## config.mk

```make
export PLATFORM = ihp-sg13g2
export DESIGN_NAME = if_fetch_unit_flat
export DESIGN_NICKNAME = d
export VERILOG_FILES = /design/src/rtl/if_fetch_unit_if.sv /design/src/rtl/if_fetch_unit.sv /design/src/flat_wrapper.sv
export SDC_FILE = /design/constraint.sdc
export NUM_CORES = 1
export LEC_CHECK = 0
export ABC_AREA = 1
export BUFFER_PORTS_ARGS = -buffer_cell sg13g2_buf_2
export CORE_MARGIN = 18
export CORE_UTILIZATION = 30
export CTS_BUF_LIST = sg13g2_buf_16
export DETAILED_ROUTE_END_ITERATION = 12
export REMOVE_ABC_BUFFERS = 1
export SLEW_MARGIN = 15
export SYNTH_ARGS = -nofsm -noshare
export SYNTH_HDL_FRONTEND = slang
export SYNTH_SLANG_ARGS = --single-unit
```

## constraint.sdc

```tcl
create_clock -name clk -period 3.5 [get_ports clk]
set_clock_uncertainty 0.05 [all_clocks]
set_input_delay 0.875 -clock clk [delete_from_list [all_inputs] [get_ports clk]]
set_output_delay 0.875 -clock clk [all_outputs]
set_load 0.03 [all_outputs]
```

## src/rtl/if_fetch_unit_if.sv

```systemverilog
// ---------------------------------------------------------------------------
// if_fetch_unit_if
// Bundles the fetch unit's control, instruction-memory and IF/ID signals.
//   slave  modport : the fetch unit (takes controls and imem_data, drives the rest)
//   master modport : the surrounding pipeline (hazard unit, ID stage, imem)
// Signals:
//   le_pc, le_ifid, flush      hazard/control-path enables and squash
//   branch_taken, branch_target ID-stage redirect request
//   imem_data / imem_addr      combinational instruction memory read
//   pc_out, npc_out            PC/nPC register pair
//   if_id_instr/pc/valid       IF/ID pipeline register contents
//   fetch_count                saturating count of IF/ID loads
// ---------------------------------------------------------------------------
interface if_fetch_unit_if #(
  parameter int ADDR_W = 9
);
  logic              le_pc;
  logic              le_ifid;
  logic              flush;
  logic              branch_taken;
  logic [31:0]       branch_target;
  logic [31:0]       imem_data;
  logic [ADDR_W-1:0] imem_addr;
  logic [31:0]       pc_out;
  logic [31:0]       npc_out;
  logic [31:0]       if_id_instr;
  logic [31:0]       if_id_pc;
  logic              if_id_valid;
  logic [15:0]       fetch_count;

  modport slave (
    input  le_pc, le_ifid, flush, branch_taken, branch_target, imem_data,
    output imem_addr, pc_out, npc_out, if_id_instr, if_id_pc, if_id_valid,
           fetch_count
  );

  modport master (
    output le_pc, le_ifid, flush, branch_taken, branch_target, imem_data,
    input  imem_addr, pc_out, npc_out, if_id_instr, if_id_pc, if_id_valid,
           fetch_count
  );
endinterface

```

## src/rtl/if_fetch_unit.sv

```systemverilog
// ---------------------------------------------------------------------------
// if_fetch_unit
// MIPS instruction-fetch front end: PC/nPC pair, instruction memory address,
// and the IF/ID pipeline register. Taken branches redirect with one delay
// slot (the word at the old PC is latched on the redirect edge).
// Ports:
//   clk    rising-edge clock
//   reset  synchronous, active-high; overrides every other input
//   bus    if_fetch_unit_if.slave (see interface header for signal list)
// ---------------------------------------------------------------------------
module if_fetch_unit #(
  parameter logic [31:0] RESET_PC = 32'h0000_0000,
  parameter int          ADDR_W   = 9
) (
  input  logic          clk,
  input  logic          reset,
  if_fetch_unit_if.slave bus
);

  logic [31:0] pc_q,    pc_d;
  logic [31:0] npc_q,   npc_d;
  logic [31:0] instr_q, instr_d;
  logic [31:0] ifpc_q,  ifpc_d;
  logic        valid_q, valid_d;
  logic [15:0] count_q, count_d;

  logic [31:0] target_aligned;
  logic        load_ifid;

  // Word-align the redirect target; the low two bits are never meaningful.
  assign target_aligned = {bus.branch_target[31:2], 2'b00};
  assign load_ifid      = bus.le_ifid && !bus.flush;

  // NOTE: every always_comb output gets a default before any branch, so no
  // path leaves a value unassigned and no latch is inferred.
  always_comb begin
    pc_d    = pc_q;
    npc_d   = npc_q;
    instr_d = instr_q;
    ifpc_d  = ifpc_q;
    valid_d = valid_q;
    count_d = count_q;

    // While stalled (le_pc=0) the branch stays in ID, so branch_taken is ignored.
    if (bus.le_pc) begin
      if (bus.branch_taken) begin
        pc_d  = target_aligned;
        npc_d = target_aligned + 32'd4;
      end else begin
        pc_d  = npc_q;
        npc_d = npc_q + 32'd4;
      end
    end

    // Squash beats load; the old PC's word is the delay slot on a redirect.
    if (bus.flush) begin
      instr_d = 32'h0;
      ifpc_d  = 32'h0;
      valid_d = 1'b0;
    end else if (bus.le_ifid) begin
      instr_d = bus.imem_data;
      ifpc_d  = pc_q;
      valid_d = 1'b1;
    end

    if (load_ifid && count_q != 16'hFFFF) begin
      count_d = count_q + 16'd1;
    end
  end

  // NOTE: state registers use non-blocking assignments so all flops sample
  // their inputs before any of them change on the same edge.
  always_ff @(posedge clk) begin
    if (reset) begin
      pc_q    <= RESET_PC;
      npc_q   <= RESET_PC + 32'd4;
      instr_q <= 32'h0;
      ifpc_q  <= 32'h0;
      valid_q <= 1'b0;
      count_q <= 16'h0;
    end else begin
      pc_q    <= pc_d;
      npc_q   <= npc_d;
      instr_q <= instr_d;
      ifpc_q  <= ifpc_d;
      valid_q <= valid_d;
      count_q <= count_d;
    end
  end

  assign bus.imem_addr   = pc_q[ADDR_W-1:0];
  assign bus.pc_out      = pc_q;
  assign bus.npc_out     = npc_q;
  assign bus.if_id_instr = instr_q;
  assign bus.if_id_pc    = ifpc_q;
  assign bus.if_id_valid = valid_q;
  assign bus.fetch_count = count_q;

  // Target bits [1:0] are intentionally discarded by the alignment above.
  logic unused_target_lsbs;
  assign unused_target_lsbs = &{1'b0, bus.branch_target[1:0]};

endmodule
```

## src/flat_wrapper.sv

```systemverilog
// flat-port wrapper written by rule: the top's interface ports become plain ports
module if_fetch_unit_flat 
#(
  parameter logic [31:0] RESET_PC = 32'h0000_0000,
  parameter int          ADDR_W   = 9
)
  (clk, reset, bus_le_pc, bus_le_ifid, bus_flush, bus_branch_taken, bus_branch_target, bus_imem_data, bus_imem_addr, bus_pc_out, bus_npc_out, bus_if_id_instr, bus_if_id_pc, bus_if_id_valid, bus_fetch_count);
  if_fetch_unit_if #(.ADDR_W(ADDR_W)) bus_i ();
  input  logic clk;
  input  logic reset;
  input wire logic [$bits(bus_i.le_pc)-1:0] bus_le_pc;
  input wire logic [$bits(bus_i.le_ifid)-1:0] bus_le_ifid;
  input wire logic [$bits(bus_i.flush)-1:0] bus_flush;
  input wire logic [$bits(bus_i.branch_taken)-1:0] bus_branch_taken;
  input wire logic [$bits(bus_i.branch_target)-1:0] bus_branch_target;
  input wire logic [$bits(bus_i.imem_data)-1:0] bus_imem_data;
  output wire logic [$bits(bus_i.imem_addr)-1:0] bus_imem_addr;
  output wire logic [$bits(bus_i.pc_out)-1:0] bus_pc_out;
  output wire logic [$bits(bus_i.npc_out)-1:0] bus_npc_out;
  output wire logic [$bits(bus_i.if_id_instr)-1:0] bus_if_id_instr;
  output wire logic [$bits(bus_i.if_id_pc)-1:0] bus_if_id_pc;
  output wire logic [$bits(bus_i.if_id_valid)-1:0] bus_if_id_valid;
  output wire logic [$bits(bus_i.fetch_count)-1:0] bus_fetch_count;
  assign bus_i.le_pc = bus_le_pc;
  assign bus_i.le_ifid = bus_le_ifid;
  assign bus_i.flush = bus_flush;
  assign bus_i.branch_taken = bus_branch_taken;
  assign bus_i.branch_target = bus_branch_target;
  assign bus_i.imem_data = bus_imem_data;
  assign bus_imem_addr = bus_i.imem_addr;
  assign bus_pc_out = bus_i.pc_out;
  assign bus_npc_out = bus_i.npc_out;
  assign bus_if_id_instr = bus_i.if_id_instr;
  assign bus_if_id_pc = bus_i.if_id_pc;
  assign bus_if_id_valid = bus_i.if_id_valid;
  assign bus_fetch_count = bus_i.fetch_count;
  if_fetch_unit #(.RESET_PC(RESET_PC), .ADDR_W(ADDR_W)) u_core (.clk(clk), .reset(reset), .bus(bus_i));
endmodule
```

==> results of run 1 <==
==> routing by layer <==
layer   up-vias  global-route usage [%]  wire length (um)
Metal1     3246                       -                 -
Metal5        -                       0                 6
Metal4        2                       0               233
Metal2     2603                    16.0             14900
Metal3       63                    11.7             13500
==> metrics by stage <==
step                      setup slack [ns]  power (mW)  utilization (%)  instance area, um^2
after floorplan                      0.180        2.50                -                12500
after global placement               0.133        2.67             38.4                15000
after detailed placement            0.0771        2.67             38.4                15000
after CTS                            0.387        5.44             44.2                17300
after global routing                 0.191        5.58             44.2                17300
final                                0.385        5.41             44.2                17300
==> critical path: stages <==
cell and delay, ns:
buf_2 0.18, nand2_1 0.10, nand2_2 0.08, nand3_1 0.13, nor3_2 0.16, nand4_1 0.21, nor3_2 0.15, nand4_1 0.18
nor3_2 0.11, nand4_1 0.11, buf_2 0.13, nor3_2 0.08, nand4_1 0.15, nor3_2 0.21, nand2_2 0.10, nor2b_2 0.09
nand2_1 0.07, nor2b_2 0.09, nor2_2 0.05
==> area by class of cell <==
type	instances	share of cell area [%]
Clock buffer	49	12.8
Multi-Input combinational cell	451	24.1
Tie cell	147	6.17
Timing Repair Buffer	287	14.3
Inverter	88	2.94
Sequential cell	139	39.4
Clock inverter	11	0.346
==> sequential cells by signal (all words and copies together) (netlist names) <==
signal and cells:
u_core.bus.fetch_count 16, u_core.bus.if_id_valid 1, u_core.bus.npc_out 30, u_core.bus.pc_out 30, u_core.bus.if_id_instr 32, u_core.bus.if_id_pc 30
==> Yosys cell counts <==
library cell	instances
tiehi	1
nand4_1	8
nor2b_2	2
and2_1	7
nor2b_1	10
inv_1	87
nor2_1	43
a21oi_2	1
nand2_2	9
buf_1	60
dfrbpq_1	139
nor3_1	13
inv_16	1
nand3_1	4
nor2_2	1
buf_16	1
xnor2_1	16
nand2b_1	53
a21oi_1	125
nor4_1	1
tielo	1
buf_2	1
xor2_1	1
nand2_1	15
nor3_2	5
o21ai_1	137
==> worst min path at each step <==
| stage | start | slack, ns | endpoint | depth (start not counted) |
|---|---|---|---|---|
| finish | u_core.bus.if_id_pc[19]$_SDFFE_PP0P_ | 0.23 | u_core.bus.if_id_pc[19]$_SDFFE_PP0P_ | 2 |
| global route | u_core.bus.pc_out[19]$_SDFFE_PP0P_ | 0.25 | u_core.bus.if_id_pc[19]$_SDFFE_PP0P_ | 2 |
| CTS | u_core.bus.if_id_instr[8]$_SDFFE_PP0P_ | 0.24 | u_core.bus.if_id_instr[8]$_SDFFE_PP0P_ | 2 |
| detailed placement | u_core.bus.if_id_instr[8]$_SDFFE_PP0P_ | 0.23 | u_core.bus.if_id_instr[8]$_SDFFE_PP0P_ | 2 |
| global placement | u_core.bus.if_id_instr[7]$_SDFFE_PP0P_ | 0.23 | u_core.bus.if_id_instr[7]$_SDFFE_PP0P_ | 2 |
| floorplan | u_core.bus.if_id_instr[0]$_SDFFE_PP0P_ | 0.31 | u_core.bus.if_id_instr[0]$_SDFFE_PP0P_ | 2 |
==> cells by family after synthesis <==
group / share of synthesized area, %
AOI/OAI and AO/OA: 20.0
and+or+nand+nor: 12.7
buffers and inverters: 8.33
DFF: 56.8
xor gates and xnor gates: 2.06
other: 0.121
==> power breakdown <==
part / switching (mW) / internal (mW)
Sequential: 0.0373 / 2.24
Combinational: 0.250 / 0.125
Clock: 0.714 / 2.03
Total: 1.00 / 4.40
==> summary.txt, run 1 <==
Clock tree
  • CTS resizes: 0
  • CTS Hold Bufs: 0
  • CTS clk-pin slew, worst paths: 0.02 ns
  • Clk Latency, worst-skew pair: ~0.30 ns
  • CTS max path bufs: 3
  • CTS buffer count: 49
  • CTS sink cnt: 139
  • CTS tree: built
  • CTS root buf: buf_16
  • H-tree Lvls: 5
  • Post CTS Setup Buffer Count: 0

Power
  • PD cells: 312 nW/um^2
  • VDD IR-drop max: 7.19 mV
  • Pleak: about 1500 nW

Synthesis
  • Synth area leaders: dfrbpq_1, o21ai_1, a21oi_1
  • Yosys warnings: 1
  • Netlist cell types: 26
  • Flops & latches, synth: around 140
  • Mapped Area: between 10000 and 15000 um^2
  • Register area share after synthesis: between 50% and 60%
  • Top cell type's share of synthesized area: 56.8%
  • Post-synth top area cell: dfrbpq_1
  • Avg Cell Area, Syn: between 15 and 20 um^2
  • Mapped Cells: about 740

Detailed routing
  • Avg WL per Cell: ~24 um
  • Drt drc: 0
  • First-pass DRT Iterations: 4
  • Via density: about 5
  • Via count: a little under 6000
  • Final ANT Viol Nets: 0
  • Routed WL: between 20000 and 30000 um
  • Initial DRC count: between 200 and 250

Die
  • Starting Density: between 30% and 40%
  • Die Y: between 200 and 250 um
  • Placeable core area: approximately 39000 um^2
  • Die W: about 240 um
  • Die area: around 56000 um^2
  • Standard-cell row count: 52
  • Num tapcells: 0
  • IO Count: around 220

GRT
  • Antenna violations before repair: 0
  • Global-route wire length before repair: approximately 43000 um
  • Vias in the first global route: roughly 6100
  • Largest net degree at the start of global routing: 17
  • Total global-route track usage: 6.80%
  • GRT overflow: 0

Worst setup path
  • R2R Path End: u_core.bus.npc_out[31]$_SDFFE_PP0P_
  • Reg-to-Reg Start: u_core.bus.npc_out[2]$_SDFFE_PP1P_
  • CP startpoint: bus_branch_taken
  • R2R depth: 18
  • Startpoint types: input port
  • Critical path type: in2reg
  • Setup crit end: u_core.bus.npc_out[31]$_SDFFE_PP0P_
  • Worst EP arrival: approximately 3.3 ns
  • Endpoint class of the critical path: register
  • Worst EP required: around 3.6 ns
  • R2R setup slack: 1.00 ns
  • Crit path max fanout: 8

Finish
  • Most common cell after layout, fill and taps aside: buf_2
  • Most frequent cells in the layout: buf_2, dfrbpq_1, tiehi
  • ANT cells: 0
  • Fillcell total: ~2400
  • Register area: between 6000 and 7000 um^2
  • Syn-to-layout area delta: 44.4%
  • Proportion of layout cells with a drive suffix above 1: approximately a quarter
  • Net count, final: approximately 1200
  • Post-Layout Cell Count: 1172
  • Combined area of the multi-input logic cells: 4160 um^2

Place
  • Post-DP HPWL: 22800 um
  • Dpl cells: 1112
  • Routability cong.: 0.533
  • IO buf count: approximately 210

Outcome
  • Status: finished, violations left
  • Failing checks: max-fanout violations

Timing
  • Max-fanout violation count: 1
  • Fin. Hold Viols: 0
  • Worst slew pin tran: about 0.37 ns
  • Headroom to the max-slew limit: a little under nine tenths
  • Min cycle time layout: approximately 3.1 ns
  • Final Max Tran Viols: 0
  • Peak Freq: approximately 0.32 GHz
  • RSZ-0062 raised after global routing: no
  • Min Hold Slack: ~0.23 ns
  • Total negative slack: 0 ns
  • Setup violation total in the final timing report: 0
  • Period utilisation layout: 89.0%

Hold path
  • Min-Delay Path Class: reg2reg

Run
  • Max-cap viol count: 0
(Power assumes the default switching activity.)
==> inputs of run 2 (changes only) <==
- MAX_ROUTING_LAYER: unset -> Metal4
==> summary.txt, run 2 (synthesis results as in run 1) <==
Clock tree
  • CTS root buf: buf_16
  • CTS max path bufs: 3
  • H-tree Lvls: 5
  • CTS buffer count: 49
  • CTS Hold Bufs: 0
  • CTS sink cnt: about 140
  • Post CTS Setup Buffer Count: 0
  • CTS clk-pin slew, worst paths: around 0.020 ns
  • Clk Latency, worst-skew pair: about 0.31 ns
  • CTS resizes: 0
  • CTS tree: built

Power
  • Final Total Pwr: around 5.4 mW
  • VDD IR-drop max: slightly above 7 mV
  • Pleak: roughly 1500 nW
  • PD cells: 313 nW/um^2

Finish
  • Most frequent cells in the layout: buf_2, dfrbpq_1, tiehi
  • Most common cell after layout, fill and taps aside: buf_2
  • Post-Layout Cell Count: around 1200
  • Syn-to-layout area delta: 44.4%
  • Net count, final: between 1000 and 1500
  • ANT cells: 0
  • Post-layout util: between 40% and 50%
  • Max reg flops: 32
  • Post-route design area: around 17000 um^2
  • Proportion of layout cells with a drive suffix above 1: roughly a quarter

GRT
  • Total global-route track usage: 9.41%
  • Largest net degree at the start of global routing: 17
  • Vias in the first global route: around 6200
  • Global-route wire length before repair: between 40000 and 50000 um
  • GRT overflow: 0
  • Antenna violations before repair: 0

Place
  • IO buf count: between 200 and 250
  • Pre-CTS WS: a little under 0.08 ns
  • Dpl cells: 1112
  • Routability cong.: approximately 0.67
  • DP Area: approximately 15000 um^2
  • Post-DP HPWL: roughly 23000 um

Detailed routing
  • Avg WL per Cell: around 24 um
  • Drt drc: 0
  • First-pass DRT Iterations: 5
  • Final ANT Viol Nets: 0
  • Routed WL: between 20000 and 30000 um
  • Via count: between 5000 and 6000
  • Initial DRC count: roughly 200
  • Via density: about 5

Timing
  • Headroom to the max-slew limit: 85.2%
  • Worst slew pin tran: approximately 0.37 ns
  • Min Hold Slack: ~0.23 ns
  • Max-fanout violation count: 1
  • Total negative slack: 0 ns
  • Min cycle time layout: 3.11 ns
  • Setup slack after layout: around 0.39 ns
  • Peak Freq: roughly 0.32 GHz
  • Final Max Tran Viols: 0
  • Fin. Hold Viols: 0
  • Setup violation total in the final timing report: 0
  • RSZ-0062 raised after global routing: no
  • Period utilisation layout: 88.8%

Die
  • Die W: 236 um
  • Standard-cell row count: 52
  • Die area: 55600 um^2
  • Num tapcells: 0
  • IO Count: roughly 220
  • Starting Density: between 30% and 40%
  • Placeable core area: about 40000 um^2
  • Die Y: about 240 um

Run
  • Max-cap viol count: 0

Worst setup path
  • Worst EP required: 3.64 ns
  • Slowest cell delay on critical path: ~0.21 ns
  • Critical-path cell list: buf_2, nand2_1, nand2_2, nand3_1, nor3_2, nand4_1, nor3_2, nand4_1, nor3_2, nand4_1, buf_2, nor3_2, nand4_1, nor3_2, nand2_2, nor2b_2, nand2_1, nor2b_2, nor2_2
  • CP most frequent cell: nor3_2
  • Setup crit end: u_core.bus.npc_out[31]$_SDFFE_PP0P_
  • Reg-to-Reg Start: u_core.bus.npc_out[2]$_SDFFE_PP1P_
  • Critical path buffers and inverters: 2
  • Crit path max fanout: 8
  • R2R depth: 18
  • R2R Path End: u_core.bus.npc_out[31]$_SDFFE_PP0P_
  • CP startpoint: bus_branch_taken
  • Slowest CP cell: nor3_2
  • CP Depth: 19
  • Top delay family on crit path: simple AND/OR/NAND/NOR gates
  • Startpoint types: input port
  • Worst EP arrival: 3.24 ns
  • Critical path type: in2reg
  • Endpoint class of the critical path: register
  • R2R setup slack: roughly 1.0 ns

Outcome
  • Failing checks: max-fanout violations
  • Status: finished, violations left

Hold path
  • Min-Delay Path Class: reg2reg
  • Hold path cells: 2
[run 2: cell counts in the layout (fill, tap and decap cells not counted)]
Identical to the previous run, type by type.
[run 2: report_power, final]
group          total [mW]  switching [mW]  internal [mW]
sequential           2.28          0.0373           2.25
clock                2.75           0.716           2.03
combinational       0.375           0.250          0.125
total                5.41            1.00           4.40
[run 2: cell type report]
cell class              instances  area, um^2
repair buffers                287        2470
multi-input cells             451        4160
tie cells                     147        1070
flip-flops and latches        139        6810
fillers                      2377       21900
inverters                      88         508
clock buffers                  49        2220
clock inverters                11        59.9
[run 2: how the worst min path moves through the flow]
| stage | start | to | slack, ns |
|---|---|---|---|
| CTS | u_core.bus.if_id_instr[8]$_SDFFE_PP0P_ | u_core.bus.if_id_instr[8]$_SDFFE_PP0P_ | 0.24 |
| finish | u_core.bus.if_id_pc[19]$_SDFFE_PP0P_ | u_core.bus.if_id_pc[19]$_SDFFE_PP0P_ | 0.23 |
| detailed placement | u_core.bus.if_id_instr[8]$_SDFFE_PP0P_ | u_core.bus.if_id_instr[8]$_SDFFE_PP0P_ | 0.23 |
| global route | u_core.bus.if_id_instr[11]$_SDFFE_PP0P_ | u_core.bus.if_id_instr[11]$_SDFFE_PP0P_ | 0.25 |
| floorplan | u_core.bus.if_id_instr[0]$_SDFFE_PP0P_ | u_core.bus.if_id_instr[0]$_SDFFE_PP0P_ | 0.31 |
| global placement | u_core.bus.if_id_instr[7]$_SDFFE_PP0P_ | u_core.bus.if_id_instr[7]$_SDFFE_PP0P_ | 0.23 |
[run 2: per-layer routing]
metal,vias to the layer above,wire (um),share of wire [%],global-route usage [%]
Metal3,68,13500,47,11.6
Metal4,0,402,1.4,0.0157
Metal1,3248,-,-,-
Metal2,2617,14700,51,16.0
Metal5,-,0,0,-
[run 2: worst register-to-register path: stages, from the launching register on]
cell      delay, ns
dfrbpq_1       0.20
nand2_2        0.06
nand2_2        0.06
nand3_1        0.13
nor3_2         0.16
nand4_1        0.21
nor3_2         0.15
nand4_1        0.18
nor3_2         0.11
nand4_1        0.11
buf_2          0.13
nor3_2         0.09
nand4_1        0.15
nor3_2         0.21
nand2_2        0.10
nor2b_2        0.09
nand2_1        0.07
nor2b_2        0.09
nor2_2         0.05
==> inputs of run 3 (changes only) <==
- CELL_PAD_IN_SITES_DETAIL_PLACEMENT: unset -> 0
- CELL_PAD_IN_SITES_GLOBAL_PLACEMENT: unset -> 1
- PLACE_DENSITY_LB_ADDON: unset -> 0.1
==> summary.txt, run 3 (synthesis results as in run 1) <==
Outcome
  • Status: finished, violations left
  • Failing checks: max-fanout violations

Detailed routing
  • First-pass DRT Iterations: 4
  • Initial DRC count: about 200
  • Routed WL: between 20000 and 30000 um
  • Total length of routed Metal4 wires: 87 um
  • Drt drc: 0
  • Avg WL per Cell: about 24 um
  • Final ANT Viol Nets: 0
  • Metal3 WL: 13600 um
  • Via density: slightly below 5
  • Via count: approximately 5700
  • Wl on Metal2: roughly 15000 um

Timing
  • Fin. Hold Viols: 0
  • Peak Freq: roughly 0.33 GHz
  • Final Max Tran Viols: 0
  • Period utilisation layout: 87.3%
  • Worst slew pin tran: between 0.8 and 0.9 ns
  • Headroom to the max-slew limit: between 60% and 70%
  • Setup violation total in the final timing report: 0
  • Min cycle time layout: approximately 3.1 ns
  • Max-fanout violation count: 1
  • RSZ-0062 raised after global routing: no
  • Total negative slack: 0 ns

Power
  • Final Total Pwr: 5.39 mW
  • VDD IR-drop max: between 6 and 7 mV
  • Pleak: 1470 nW
  • PD cells: between 300 and 400 nW/um^2

GRT
  • Largest net degree at the start of global routing: 17
  • Grt Metal4 use: 0%
  • GRT overflow: 0
  • Metal2 Usage GRT: ~16%
  • Vias in the first global route: approximately 6200
  • Antenna violations before repair: 0
  • Gr busiest metal: Metal2
  • Metal3 Usage GRT: a little under an eighth
  • Global-route wire length before repair: between 40000 and 50000 um
  • Total global-route track usage: around a tenth

Finish
  • Net count, final: approximately 1200
  • Most common cell after layout, fill and taps aside: buf_2
  • ANT cells: 0
  • Syn-to-layout area delta: 44.8%
  • Most frequent cells in the layout: buf_2, dfrbpq_1, tiehi
  • Fillcell total: about 2400
  • Max reg flops: 32
  • Proportion of layout cells with a drive suffix above 1: 24.2%

Clock tree
  • CTS buffer count: a little under 50
  • CTS clk-pin slew, worst paths: roughly 0.02 ns
  • CTS resizes: 0
  • Clk Latency, worst-skew pair: 0.29 ns
  • CTS root buf: buf_16
  • CTS max path bufs: 3
  • Post CTS Setup Buffer Count: 0
  • CTS tree: built
  • CTS Hold Bufs: 0
  • CTS sink cnt: 139
  • H-tree Lvls: 5

Worst setup path
  • CP startpoint: bus_branch_taken
  • Worst EP arrival: 3.17 ns
  • Crit path max fanout: 8
  • Critical path type: in2reg
  • Endpoint class of the critical path: register
  • R2R setup slack: ~1.1 ns
  • Reg-to-Reg Start: u_core.bus.npc_out[3]$_SDFFE_PP0P_
  • Startpoint types: input port
  • Worst EP required: about 3.6 ns

Place
  • Post-DP HPWL: 22700 um
  • IO buf count: approximately 210
  • Routability cong.: between 0.6 and 0.7

Die
  • Die Y: roughly 240 um
  • Placeable core area: around 39000 um^2
  • Starting Density: between 30% and 40%
  • Num tapcells: 0
  • IO Count: about 220
  • Standard-cell row count: 52
  • Die area: ~56000 um^2
  • Die W: ~240 um

Hold path
  • Min-Delay Startpoint: u_core.bus.if_id_instr[3]$_SDFFE_PP0P_
  • Min-Delay Path Class: reg2reg

Run
  • Max-cap viol count: 0
## run 3: worst paths after layout
| path | end | depth (start not counted) |
|---|---|---|
| worst max-delay path | u_core.bus.npc_out[30]$_SDFFE_PP0P_ | 18 |
| worst min-delay path | u_core.bus.if_id_instr[3]$_SDFFE_PP0P_ | 2 |
| worst max register to register | u_core.bus.npc_out[30]$_SDFFE_PP0P_ | 16 |
| worst min register to register | u_core.bus.if_id_instr[3]$_SDFFE_PP0P_ | 2 |
## run 3: worst max-delay path, stage by stage
cell      delay, ns
buf_2          0.15
inv_16         0.05
buf_1          0.12
nand2b_1       0.06
o21ai_1        0.10
nor3_2         0.16
nand4_1        0.20
nor3_2         0.14
nand4_1        0.17
nor3_2         0.11
nand4_1        0.16
nor3_2         0.13
nand4_1        0.15
nor3_2         0.18
nand4_1        0.19
nand2_1        0.08
nand2_2        0.06
a21oi_2        0.05
## run 3: layer usage
layer / vias to the layer above / share of wire, %
Metal4: 0 / 0.31
Metal2: 2421 / 52
Metal3: 20 / 48
Metal5: - / 0
Metal1: 3264 / -
## run 3: power by group
group	internal, mW	switching (mW)
clock network	2.03	0.703
logic	0.127	0.246
registers	2.25	0.0372
total	4.41	0.986
## run 3: stage by stage
stage / instance area, um^2 / std cells / util (%) / setup slack, ns / hold slack (ns)
final: 17400 / 1177 / 44.3 / 0.443 / 0.235
after global routing: 17400 / 1177 / 44.3 / 0.122 / 0.250
after CTS: 17400 / 1177 / 44.3 / 0.348 / 0.238
after detailed placement: 15100 / 1117 / 38.5 / 0.0466 / 0.231
after global placement: 15100 / 1117 / 38.5 / 0.105 / 0.228
after floorplan: 12500 / 825 / - / 0.180 / 0.308
## run 3: final cells by class
class	count	area [um^2]	area share, %
Inverter	88	508	2.93
Multi-Input combinational cell	451	4160	24.0
Clock inverter	11	59.9	0.345
Sequential cell	139	6810	39.2
Timing Repair Buffer	292	2520	14.5
Tie cell	147	1070	6.15
Clock buffer	49	2220	12.8
